### src/rtl/merlin_mtimer.sv
// merlin_mtimer: RISC-V machine timer on the Merlin data port.
// 64-bit mtime with prescaler, mtimecmp compare, level interrupt.
module merlin_mtimer #(
  parameter logic [15:0] C_PRESCALE = 16'd0
) (
  input  logic        clk_i,
  input  logic        resetn_i,
  output logic        treqready_o,
  input  logic        treqvalid_i,
  input  logic        treqdvalid_i,
  input  logic [31:0] treqaddr_i,
  input  logic [31:0] treqdata_i,
  input  logic        trspready_i,
  output logic        trspvalid_o,
  output logic [31:0] trspdata_o,
  output logic        irq_timer_o
);

  logic [63:0] mtime_q;
  logic [63:0] mtime_d;
  logic [63:0] cmp_q;
  logic [63:0] cmp_d;
  logic [15:0] pre_q;
  logic [15:0] pre_d;
  logic [15:0] pcnt_q;
  logic [15:0] pcnt_d;
  logic        rsp_valid_q;
  logic        rsp_valid_d;
  logic [31:0] rsp_data_q;
  logic [31:0] rsp_data_d;
  logic [31:0] rd_data;
  logic        irq_q;
  logic        accept;
  logic        wr;
  logic        rd;
  logic        tick;
  logic [2:0]  sel;
  logic [7:0]  hit;
  logic        unused_addr;

  assign sel         = treqaddr_i[4:2];
  assign unused_addr = ^{treqaddr_i[31:5], treqaddr_i[1:0]};

  assign treqready_o = ~rsp_valid_q | trspready_i;
  assign accept      = treqvalid_i & treqready_o;
  assign wr          = accept & treqdvalid_i;
  assign rd          = accept & ~treqdvalid_i;
  assign tick        = (pcnt_q == pre_q);
  assign hit         = wr ? (8'd1 << sel) : 8'd0;

  always_comb begin
    rd_data = 32'd0;
    unique case (sel)
      3'd0:    rd_data = mtime_q[31:0];
      3'd1:    rd_data = mtime_q[63:32];
      3'd2:    rd_data = cmp_q[31:0];
      3'd3:    rd_data = cmp_q[63:32];
      3'd4:    rd_data = {16'd0, pre_q};
      default: rd_data = 32'd0;
    endcase
  end

  // A write to an mtime half overrides the tick; the other half
  // keeps its pre-tick value, so no carry crosses halves.
  always_comb begin
    mtime_d = tick ? mtime_q + 64'd1 : mtime_q;
    pcnt_d  = tick ? 16'd0 : pcnt_q + 16'd1;
    cmp_d   = cmp_q;
    pre_d   = pre_q;
    unique case (1'b1)
      hit[0]: mtime_d = {mtime_q[63:32], treqdata_i};
      hit[1]: mtime_d = {treqdata_i, mtime_q[31:0]};
      hit[2]: cmp_d[31:0] = treqdata_i;
      hit[3]: cmp_d[63:32] = treqdata_i;
      hit[4]: begin
        pre_d  = treqdata_i[15:0];
        pcnt_d = 16'd0;
      end
      default: ;
    endcase
  end

  always_comb begin
    rsp_valid_d = rsp_valid_q;
    rsp_data_d  = rsp_data_q;
    if (rd) begin
      rsp_valid_d = 1'b1;
      rsp_data_d  = rd_data;
    end else if (trspready_i) begin
      rsp_valid_d = 1'b0;
    end
  end

  always_ff @(posedge clk_i or negedge resetn_i) begin
    if (!resetn_i) begin
      mtime_q <= 64'd0;
      cmp_q   <= {64{1'b1}};
      pre_q   <= C_PRESCALE;
      pcnt_q  <= 16'd0;
    end else begin
      mtime_q <= mtime_d;
      cmp_q   <= cmp_d;
      pre_q   <= pre_d;
      pcnt_q  <= pcnt_d;
    end
  end

  always_ff @(posedge clk_i or negedge resetn_i) begin
    if (!resetn_i) begin
      rsp_valid_q <= 1'b0;
      rsp_data_q  <= 32'd0;
    end else begin
      rsp_valid_q <= rsp_valid_d;
      rsp_data_q  <= rsp_data_d;
    end
  end

  // Compare of the registered values: one cycle behind the edge
  // that changes mtime or mtimecmp.
  always_ff @(posedge clk_i or negedge resetn_i) begin
    if (!resetn_i) begin
      irq_q <= 1'b0;
    end else begin
      irq_q <= (mtime_q >= cmp_q);
    end
  end

  assign trspvalid_o = rsp_valid_q;
  assign trspdata_o  = rsp_data_q;
  assign irq_timer_o = irq_q;

endmodule

### config.mk
export PLATFORM = ihp-sg13g2
export DESIGN_NAME = merlin_mtimer
export DESIGN_NICKNAME = d
export VERILOG_FILES = /design/src/rtl/merlin_mtimer.sv
export SDC_FILE = /design/constraint.sdc
export NUM_CORES = 1
export LEC_CHECK = 0
export ABC_AREA = 1
export CAP_MARGIN = 20
export CORE_MARGIN = 24
export CORE_UTILIZATION = 45
export CTS_CLUSTER_DIAMETER = 120
export DETAILED_ROUTE_END_ITERATION = 6
export DONT_BUFFER_PORTS = 1
export GPL_TIMING_DRIVEN = 0
export PLACE_DENSITY = 0.63
export REMOVE_ABC_BUFFERS = 1
export SKIP_CTS_REPAIR_TIMING = 1
export SLEW_MARGIN = 20
export SYNTH_ARGS = -nofsm -noshare
export SYNTH_HDL_FRONTEND = slang
export SYNTH_SLANG_ARGS = --single-unit
### constraint.sdc
create_clock -name clk_i -period 5.7 [get_ports clk_i]
set_input_delay 0.57 -clock clk_i [delete_from_list [all_inputs] [get_ports clk_i]]
set_output_delay 0.57 -clock clk_i [all_outputs]
set_load 0.01 [all_outputs]
Word-level counts from Yosys, hierarchy flattened
Index checks and enable logic that the tools add are counted. Widths: inputs -> output; s select.

Register bits after elaboration: 194. Input bits: 69. Output and inout port bits: 35. Logic and storage cells: 40.

Add/sub/neg operators: 2. $lt $le $gt $ge: 1. Eq/ne operators: 5. Shift-type cells: 1. Multiplexer cells: 8. Bitwise gates (word level): 8. Reductions and logical operators: 6.

Operators with widths (number): $pmux 32 s5 (1); $pmux 64 s2 (1); $add 64x1->64 const B (1); $ge 64x64->1 (1); $mux 64 (1); $mux 16 (2); $add 16x1->16 const B (1); $eq 16x16->1 (1); $eq 3x2->1 const B (2); $reduce_bool 2->1 (3); $mux 5 (1); $shl 1x3->5 const A (1); $not 1->1 (4); $reduce_and 2->1 (2); $and 1x1->1 (3); $eq 3x1->1 const B (1); $eq 3x3->1 const B (1); $logic_not 3->1 (1); $mux 1 (2); $or 1x1->1 (1).

Logic depth before layout (Yosys ltp)
Gate-level depths: netlist (run 1).

Word-level depth: 7. Depth in mapped cells: 22.

Worst setup path after synthesis (run 1)
OpenSTA, ideal clock, no wires.

Path kind: flip-flop to flip-flop. Start: register mtime_q[0]. End: register mtime_q[63]. Library setup time: 0.121 ns. Arrival time: 2.469 ns. Required time: 5.579 ns. Setup slack: 3.110 ns. Cell stages (with the launch flop): 20. Path buffers: 2. Path through: dfrbpq_1 nand3_1 buf_4 nor3_2 nand4_1 buf_4 nor3_2 nand4_1 nor3_2 nand4_1 nor3_2 nand4_1 nor3_2 nand4_1 nor2_2 nand2_2 nor2b_2 xnor2_1 nand2_2 a21oi_2.

Word-level cells in the longest chain between the ends: 3.

RTL lines: from (decl) (RTL line 19) `logic [63:0] mtime_q;`; from (signal assigned) (RTL line 101) `mtime_q <= mtime_d;`; $add 64x1->64 (RTL line 66) `mtime_d = tick ? mtime_q + 64'd1 : mtime_q;`; $mux 64 (RTL line 66); $pmux 64 s2 (RTL line 70) `unique case (1'b1)`.

Every way passes these cells. The select of a mux whose other input is x is not followed. A chain may end at the register's enable or synchronous reset.

Worst setup path in the final report (run 1)
Ends and elaborated chain as after synthesis.

==> impl_metrics.csv, run 1 <==
group,metric,value,unit
layout,area_growth,8.43,%
layout,layout_common_cells,"nand2_1 (215), inv_1 (206), dfrbpq_1 (194)",
clock_network,clock_latency,0.38,ns
timing,finalClockSkew,0.0120,ns
logic_synthesis,yosysWarnings,1,
die,rows,55,
power,ir_worst_vdd,3190,uV
power,p_per_area,193,nW/um2
die,die_area,67500,um2
layout,final_cell_area,21900,um2
layout,antenna_cells,0,
grt,overflow,0,
routing,dr.pass1.iters,4,
grt,grt_pass1_wl,74800,um
timing,post-route-min-period,4.03,ns
worst_setup_path,required,5.95,ns
die,core_area,44000,um2
die,start_util,45.9,%
clock_network,numCtsBuffers,49,
die,boundaryPins,104,
place,numPortBuffers,0,
timing,holdWs,0.266,ns
place,dpl_cell_area,20400,um2
routing,drc,0,
hold_path,min_path_type,"primary input to register",
logic_synthesis,synth_compound_area_share,20.5,%
timing,relSlewSlack,83.3,%
place,routabilityCongestion,0.494,
clock_network,numClockSinks,194,
status,violations,"max-fanout violations",
grt,grt_max_degree,195,
logic_synthesis,synthDistinctLibCells,32,
worst_setup_path,crit_type,"register to register",
logic_synthesis,synth_simple_gate_area_share,22.3,%
worst_setup_path,worstPathArrival,4.27,ns
logic_synthesis,synth_comb_area_leader,"simple AND/OR/NAND/NOR gates",
clock_network,cts_tree,"done",
timing,rsz0062_at_grt,"no",
routing,drtIter0Drc,647,
clock_network,clk_transition_reported_paths,0.03,ns
grt,grtUsageTotal,9.58,%
power,p_sw_share,22.9,%
status,status,"complete, but fails checks",
worst_setup_path,cp-end-kind,"register",
routing,drt_wl_total,49600,um
timing,slew_viol_final,0,
run,cap_viol_max_count,0,
timing,drv_fanout,1,
power,power_leakage,1.49,uW
power,report.power.total,4220,uW
logic_synthesis,syn_area,20200,um2
clock_network,htree_num_levels,5,
clock_network,cts_max_path_buffers,3,
grt,antenna_found_initial,0,
place,dp_hpwl,37400,um
routing,routedWlPerCell,32.0,um
worst_setup_path,cp_max_fo,6,
logic_synthesis,synth.mux.area_fraction,0.450,%
routing,viasPerCell,6.82,
grt,grt_pass1_vias,10400,
logic_synthesis,synthXorXnorAreaFrac,1.15,%
timing,setup_viol,0,
timing,finalHoldViolations,0,
logic_synthesis,netlist_instances,1470,
power,power_frac_clock,29.9,%
routing,postRouteAntennaNets,0,
power,switchingPower,968,uW
power,comb_power_share,14.7,%
timing,period_share,70.6,%
die,tap_cells,0,
routing,vias,10600,
logic_synthesis,ys_seq_area_share,47.1,%
power,pwr-share-seq,55.4,%
logic_synthesis,syn_avg_cell_area,13.7,um2
die,dieWidth,260,um
timing,worst_pin_slew,0.419,ns
timing,fmax,0.248,GHz
layout,fin_nets,1618,
die,die_y,260,um
clock_network,root_buffer,"buf_8",
logic_synthesis,synth_seq_cells,194,
layout,layout_commonest_cell,"nand2_1",
power,intPower,3250,uW
layout,drive_above_1_share,4.52,%
worst_setup_path,critPathLaunchType,"register",
-- layout make-up --
type                    instances  area, um2
fillers                      2611      22100
clock inverters                 2       10.9
clock buffers                  49       1500
flip-flops and latches        194       9500
repair buffers                105        762
inverters                     207       1130
multi-input cells             992       8970
-- state kept, by name (all words and copies together) (netlist names) --
register	cells
trspdata_o	32
pcnt_q	16
cmp_q	64
pre_q	16
trspvalid_o	1
irq_timer_o	1
mtime_q	64
-- per-layer routing --
layer | global-route usage (%) | wire length, um | vias to the layer above | part of all wire [%]
Metal1 | - | - | 5274 | -
Metal4 | 0.577 | 3000 | 4 | 6.0
Metal5 | 0 | 2 | - | 0.0040
Metal3 | 15.8 | 22800 | 364 | 46
Metal2 | 22.7 | 23800 | 4927 | 48
-- cells by family after synthesis --
group | Yosys count
xor gates and xnor gates | 16
buffers and inverters | 284
muxes | 5
DFF | 194
and+or+nand+nor | 553
AOI/OAI and AO/OA | 418
-- metrics by stage --
stage | TNS [ns] | setup slack [ns] | utilization, % | instances
after floorplan | 0 | 1.54 | - | 1393
after global placement | -117.87 | -2.41 | 44.5 | 1393
after detailed placement | 0 | 1.76 | 46.3 | 1498
after CTS | 0 | 1.73 | 49.7 | 1549
after global routing | 0 | 1.24 | 49.7 | 1549
final | 0 | 1.67 | 49.7 | 1549
-- power by group through the flow --
stage          Sequential (uW)  Combinational [uW]  Clock (uW)
5_1_grt                   2370                 700        1330
6_report                  2340                 619        1260
4_1_cts                   2340                 612        1270
3_3_place_gp              2350                 588           0
2_1_floorplan             2300                 474           0
3_5_place_dp              2350                 609           0
-- synth_stat cells --
cell type / instances / share of area, %
nand2_1: 215 / 7.7
inv_1: 204 / 5.5
dfrbpq_1: 194 / 47
nor2_1: 164 / 5.9
a21oi_1: 144 / 6.5
o21ai_1: 144 / 6.5
a22oi_1: 94 / 5.1
buf_1: 74 / 2.7
nand3_1: 45 / 2.0
nor3_1: 34 / 1.5
a221oi_1: 23 / 1.7
nand4_1: 20 / 1.1
nor4_1: 18 / 0.97
nand2b_1: 13 / 0.58
xnor2_1: 13 / 0.94
a21o_1: 12 / 0.76
nor2b_1: 10 / 0.45
nand3b_1: 8 / 0.50
and2_1: 7 / 0.31
nor3_2: 6 / 0.49
mux2_1: 5 / 0.45
nor2_2: 4 / 0.22
inv_2: 3 / 0.11
nand2_2: 3 / 0.16
xor2_1: 3 / 0.22
buf_4: 2 / 0.14
nand2b_2: 2 / 0.14
nor2b_2: 2 / 0.13
a21oi_2: 1 / 0.072
and3_1: 1 / 0.063
buf_2: 1 / 0.045
or3_1: 1 / 0.063
-- critical path, stage by stage, from the launching register on --
cell and delay (ns):
dfrbpq_1 0.23, nand3_1 0.24, nor3_2 0.19, nand4_1 0.32
nor3_2 0.19, nand4_1 0.29, nor3_2 0.24, nand4_1 0.31
nor3_2 0.32, nand4_1 0.39, nor3_2 0.20, nand4_1 0.32
nor2_2 0.22, nand2_2 0.12, nor2b_2 0.08, xnor2_1 0.10
nand2_2 0.06, a21oi_2 0.06
-- path summary, 6_finish.rpt --
path                            slack [ns]  cells after the start      startpoint          end
worst max-delay path                  1.67                     17      mtime_q[0]  mtime_q[63]
min in group asynchronous             0.33                      0        resetn_i  mtime_q[20]
worst max register to register        1.67                     17      mtime_q[0]  mtime_q[63]
worst min-delay path                  0.27                      1  treqdata_i[30]    cmp_q[62]
max in group asynchronous             5.19                      0        resetn_i    cmp_q[58]
worst min register to register        0.29                      2        cmp_q[8]     cmp_q[8]
(Power assumes the default switching activity.)
==> inputs of run 2 (changes only) <==
==> constraint.sdc (replaced) <==
create_clock -name clk_i -period 3.85 [get_ports clk_i]
set_input_delay 0.385 -clock clk_i [delete_from_list [all_inputs] [get_ports clk_i]]
set_output_delay 0.385 -clock clk_i [all_outputs]
set_load 0.01 [all_outputs]
==> run 2 against run 1 <==
Effect of this change:
- the run still ends with max-fanout violations unresolved
- register-to-register slack lost 1.3 ns
- global-route usage is the same
- hold slack lost 0.19 ns
- sequential power grew 48%
- cell count grew 0.32%
- via count shrank 0.15%
- critical path depth grew 6
- non-clock buffer count grew 5
- maximum frequency grew 14%
- clock skew grew 0.00060 ns
- sequential share of layout area shrank 0.10 points
- critical path type unchanged
- largest cell class unchanged
- largest power group unchanged
- highest routed layer unchanged
==> impl_metrics.csv, run 2 (synthesized netlist as in run 1, its figures left out) <==
group,metric,value,unit
routing,drc,0,
die,die_y,260,um
timing,rsz0062_at_grt,"no",
routing,dr.pass1.iters,4,
timing,worst_pin_slew,0.418,ns
clock_network,clock_latency,0.38,ns
worst_setup_path,ff2ff_path_depth,23,
timing,post-route-min-period,3.52,ns
status,violations,"max-fanout violations",
place,dp_hpwl,37400,um
layout,drive_above_1_share,4.70,%
routing,drt_wl_total,49700,um
die,boundaryPins,104,
grt,grtUsageTotal,9.58,%
power,p_per_area,285,nW/um2
layout,multi_input_area,8970,um2
die,rows,55,
hold_path,min_path_cells,1,
timing,holdWs,0.0809,ns
layout,layout_commonest_cell,"nand2_1",
worst_setup_path,cp_max_fo,6,
worst_setup_path,r2r_setup_slack,0.33,ns
clock_network,root_buffer,"buf_8",
layout,seq_area,9500,um2
grt,grt_max_degree,195,
worst_setup_path,crit_type,"register to register",
place,placed_cells,1498,
layout,antenna_cells,0,
die,start_util,45.9,%
routing,viasPerCell,6.79,
layout,fillers,2605,
layout,fin_util,49.8,%
worst_setup_path,path_cells,"nand3_1 -> nor3_2 -> nand4_1 -> buf_4 -> nor3_2 -> nand4_1 -> buf_2 -> nor3_2 -> nand4_1 -> buf_4 -> nor3_2 -> nand4_1 -> buf_1 -> inv_1 -> nand2_1 -> nor2_2 -> nand2_2 -> nor2_2 -> nand2b_2 -> nor2b_1 -> a21oi_1 -> o21ai_1 -> a22oi_1",
power,power_leakage,1.49,uW
layout,fin_nets,1623,
layout,area_growth,8.69,%
worst_setup_path,slowest_stage,"nor3_2",
timing,relSlewSlack,83.3,%
timing,finalClockSkew,0.0126,ns
grt,antenna_found_initial,0,
die,tap_cells,0,
grt,overflow,0,
hold_path,hold_end,"cmp_q[62]",
place,routabilityCongestion,0.494,
hold_path,min_path_type,"primary input to register",
grt,grt_pass1_vias,10400,
routing,drtIter0Drc,633,
place,numPortBuffers,0,
run,cap_viol_max_count,0,
worst_setup_path,r2r_start,"mtime_q[0]",
routing,vias,10600,
clock_network,htree_num_levels,5,
worst_setup_path,worstPathArrival,3.77,ns
power,ir_worst_vdd,4700,uV
timing,fmax,0.284,GHz
worst_setup_path,max_stage_delay,0.26,ns
hold_path,hp-start,"treqdata_i[30]",
routing,postRouteAntennaNets,0,
clock_network,cts_tree,"done",
timing,slew_viol_final,0,
timing,drv_fanout,1,
timing,period_share,91.4,%
timing,setup_viol,0,
worst_setup_path,cp-end-kind,"register",
timing,finalHoldViolations,0,
clock_network,clk_transition_reported_paths,0.03,ns
grt,grt_pass1_wl,74800,um
status,status,"complete, but fails checks",
power,report.power.total,6250,uW
layout,finalNonFillerCells,1554,
clock_network,cts_max_path_buffers,3,
die,dieWidth,260,um
worst_setup_path,r2r-end,"mtime_q[60]",
clock_network,numClockSinks,194,
routing,routedWlPerCell,32.0,um
die,die_area,67500,um2
worst_setup_path,required,4.10,ns
die,core_area,44000,um2
worst_setup_path,critPathLaunchType,"register",
layout,layout_common_cells,"nand2_1 (215), inv_1 (206), dfrbpq_1 (194)",
clock_network,numCtsBuffers,49,
==> run 2: cell types whose count changed in the layout (fill, tap and decap cells not counted), sizes merged <==
cell,delta
buf,+5
==> run 2: area by class of cell <==
type / count / share of cell area, %
clock buffer: 49 / 6.86
clock inverter: 2 / 0.0496
inverter: 207 / 5.16
multi-input combinational: 992 / 40.9
sequential: 194 / 43.3
timing repair buffer: 110 / 3.71
==> run 2: worst max-delay path, delay by kind of cell (launching register included) <==
kind                   cells  cell delay (ns)
AND/OR/NAND/NOR           15             2.37
AO/OA/AOI/OAI              3             0.20
buffers and inverters      5             0.59
flip-flops                 1             0.23
==> run 2: metal layers <==
metal	vias up	routed length (um)	track usage, %
Metal5	-	51	0
Metal4	8	2960	0.577
Metal3	354	22700	15.8
Metal2	4911	23900	22.7
Metal1	5280	-	-
==> run 2: how the worst max path moves through the flow <==
stage | start | to | slack (ns) | cells after the start
floorplan | treqaddr_i[2] | mtime_q[2] | -0.12 | 8
global placement | treqaddr_i[2] | mtime_q[8] | -4.07 | 8
detailed placement | mtime_q[0] | mtime_q[63] | -0.09 | 17
CTS | mtime_q[0] | mtime_q[63] | -0.12 | 17
global route | mtime_q[0] | mtime_q[63] | 0.03 | 20
finish | mtime_q[0] | mtime_q[60] | 0.33 | 23
==> run 2: through the flow <==
step | TNS, ns | setup WS, ns | cell area [um2]
floorplan | -0.647 | -0.120 | 19600
global placement | -266.17 | -4.07 | 19600
detailed placement | -0.155 | -0.0904 | 20400
CTS | -0.225 | -0.117 | 21900
global route | 0 | 0.0306 | 21900
finish | 0 | 0.331 | 21900
==> run 2: power breakdown <==
group / switching (uW) / internal (uW) / total (uW)
Sequential: 257 / 3210 / 3460
Clock: 631 / 1240 / 1870
Combinational: 542 / 373 / 916
Total: 1430 / 4820 / 6250
==> inputs of run 3 (changes only) <==
==> constraint.sdc (replaced) <==
create_clock -name clk_i -period 3.4 [get_ports clk_i]
set_input_delay 0.34 -clock clk_i [delete_from_list [all_inputs] [get_ports clk_i]]
set_output_delay 0.34 -clock clk_i [all_outputs]
set_load 0.01 [all_outputs]
==> run 3 against run 2 <==
Effect of this change:
- the run still ends with max-fanout violations unresolved
- global-route usage did not move
- utilization rose by 0.34 points
- register-to-register slack got worse by 0.15 ns
- setup slack got worse by 0.15 ns
- sequential share of layout area fell by 0.30 points
- power rose by 13%
- count of clock-buffer cells in the layout did not move
- cell count rose by 1.0%
- cell area rose by 0.69%
- clock skew barely moved
- critical path depth rose by 1
- hold slack got worse by 0.044 ns
- critical endpoint unchanged
- largest cell class unchanged
==> impl_metrics.csv, run 3 (synthesized netlist as in run 1, its figures left out) <==
group,metric,value,unit
status,status,"complete, but fails checks",
status,violations,"max-fanout violations",
timing,worst_pin_slew,0.391,ns
grt,overflow,0,
grt,grt_max_degree,195,
die,start_util,45.9,%
grt,grt_pass1_wl,74800,um
routing,dr.pass1.iters,4,
timing,period_share,94.8,%
layout,fin_nets,1639,
grt,busiest_layer,"Metal2",
timing,slew_viol_final,0,
clock_network,htree_num_levels,5,
die,dieWidth,260,um
worst_setup_path,worstPathArrival,3.47,ns
place,dpl_cell_area,20400,um2
die,boundaryPins,104,
die,die_area,67500,um2
routing,postRouteAntennaNets,0,
die,rows,55,
die,tap_cells,0,
routing,routedWlPerCell,31.8,um
power,power_leakage,1.48,uW
timing,fmax,0.310,GHz
layout,final_cell_area,22100,um2
place,routabilityCongestion,0.494,
clock_network,root_buffer,"buf_8",
clock_network,numCtsBuffers,49,
power,ir_worst_vdd,5360,uV
place,dp_hpwl,37400,um
place,numPortBuffers,0,
grt,antenna_found_initial,0,
timing,setup_viol,0,
clock_network,cts_tree,"done",
layout,antenna_cells,0,
timing,relSlewSlack,84.4,%
place,placed_cells,1498,
clock_network,clock_latency,0.38,ns
worst_setup_path,critPathLaunchType,"register",
grt,grt_pass1_vias,10400,
worst_setup_path,crit_type,"register to register",
clock_network,clk_transition_reported_paths,0.03,ns
power,p_per_area,321,nW/um2
die,core_area,44000,um2
routing,vias,10600,
grt,use_metal4,0.577,%
clock_network,numClockSinks,194,
power,report.power.total,7080,uW
layout,layout_commonest_cell,"nand2_1",
worst_setup_path,required,3.65,ns
clock_network,cts_max_path_buffers,3,
routing,drc,0,
layout,drive_above_1_share,5.10,%
grt,grt_use_metal3,15.8,%
layout,area_growth,9.44,%
timing,drv_fanout,1,
grt,grtUsageTotal,9.58,%
worst_setup_path,path_cells,"nand3_1 -> nor3_2 -> nand4_1 -> buf_4 -> nor3_2 -> nand4_1 -> buf_2 -> nor3_2 -> nand4_1 -> buf_4 -> nor3_2 -> buf_8 -> nand4_1 -> buf_2 -> inv_1 -> nand2_1 -> nor2_2 -> nand2_2 -> nor2_2 -> nand2b_2 -> nor2b_2 -> a21oi_1 -> o21ai_1 -> a22oi_1",
die,die_y,260,um
layout,fillers,2605,
grt,grt_use_metal2,22.7,%
run,cap_viol_max_count,0,
hold_path,min_path_type,"primary input to register",
worst_setup_path,max_stage_delay,0.23,ns
layout,finalNonFillerCells,1570,
routing,drtIter0Drc,564,
routing,viasPerCell,6.77,
timing,finalClockSkew,0.0122,ns
worst_setup_path,cp_max_fo,6,
timing,finalHoldViolations,0,
routing,drt_wl_total,49900,um
worst_setup_path,cp-end-kind,"register",
layout,layout_common_cells,"nand2_1 (214), inv_1 (206), dfrbpq_1 (194)",
worst_setup_path,slowest_stage,"dfrbpq_1",
timing,post-route-min-period,3.22,ns
-- run 3: cell count changes in the layout (fill, tap and decap cells not counted), moves of 2 or more --
cell | previous run | this run
buf_1 | 107 | 120
nor2_1 | 164 | 162
buf_2 | 1 | 3
nor2_2 | 4 | 6
-- run 3: path summary, 6_finish.rpt --
path	start	endpoint	slack, ns	cells past startpoint
max in group asynchronous	resetn_i	mtime_q[63]	3.12	0
min	treqdata_i[30]	cmp_q[62]	0.04	1
max reg2reg	mtime_q[0]	mtime_q[60]	0.18	24
min in group asynchronous	resetn_i	mtime_q[20]	0.10	0
max	mtime_q[0]	mtime_q[60]	0.18	24
min reg2reg	cmp_q[8]	cmp_q[8]	0.29	2
-- run 3: cell type report --
class                      instances  area [um2]  area share [%]
clock buffer                      49        1500            6.81
clock inverter                     2        10.9          0.0493
inverter                         207        1130            5.13
multi-input combinational        992        8980            40.7
sequential                       194        9500            43.0
timing repair buffer             126         951            4.30
-- run 3: per-layer routing --
metal	up-vias	wire, um
Metal2	4946	24000
Metal1	5311	-
Metal4	8	3140
Metal5	-	130
Metal3	370	22700
-- run 3: power breakdown --
part / internal [uW] / switching, uW / total, uW
registers: 3630 / 292 / 3920
clock network: 1400 / 719 / 2120
logic: 424 / 617 / 1040
-- run 3: worst max-delay path, delay by kind of cell, from the launching register on --
family | cells | cell delay, ns
AOI/OAI and AO/OA | 3 | 0.18
buffers and inverters | 6 | 0.69
and+or+nand+nor | 15 | 1.99
DFF | 1 | 0.23
-- run 3: metrics by stage --
step           utilization [%]  setup slack [ns]  TNS [ns]  hold slack (ns)
2_1_floorplan                -            -0.525    -19.67            0.268
3_3_place_gp              44.5             -4.48   -316.86            0.278
3_5_place_dp              46.3            -0.540     -6.25            0.282
4_1_cts                   49.7            -0.567     -5.85           0.0127
5_1_grt                   50.2           -0.0486    -0.157          0.00721
6_report                  50.2             0.177         0           0.0364
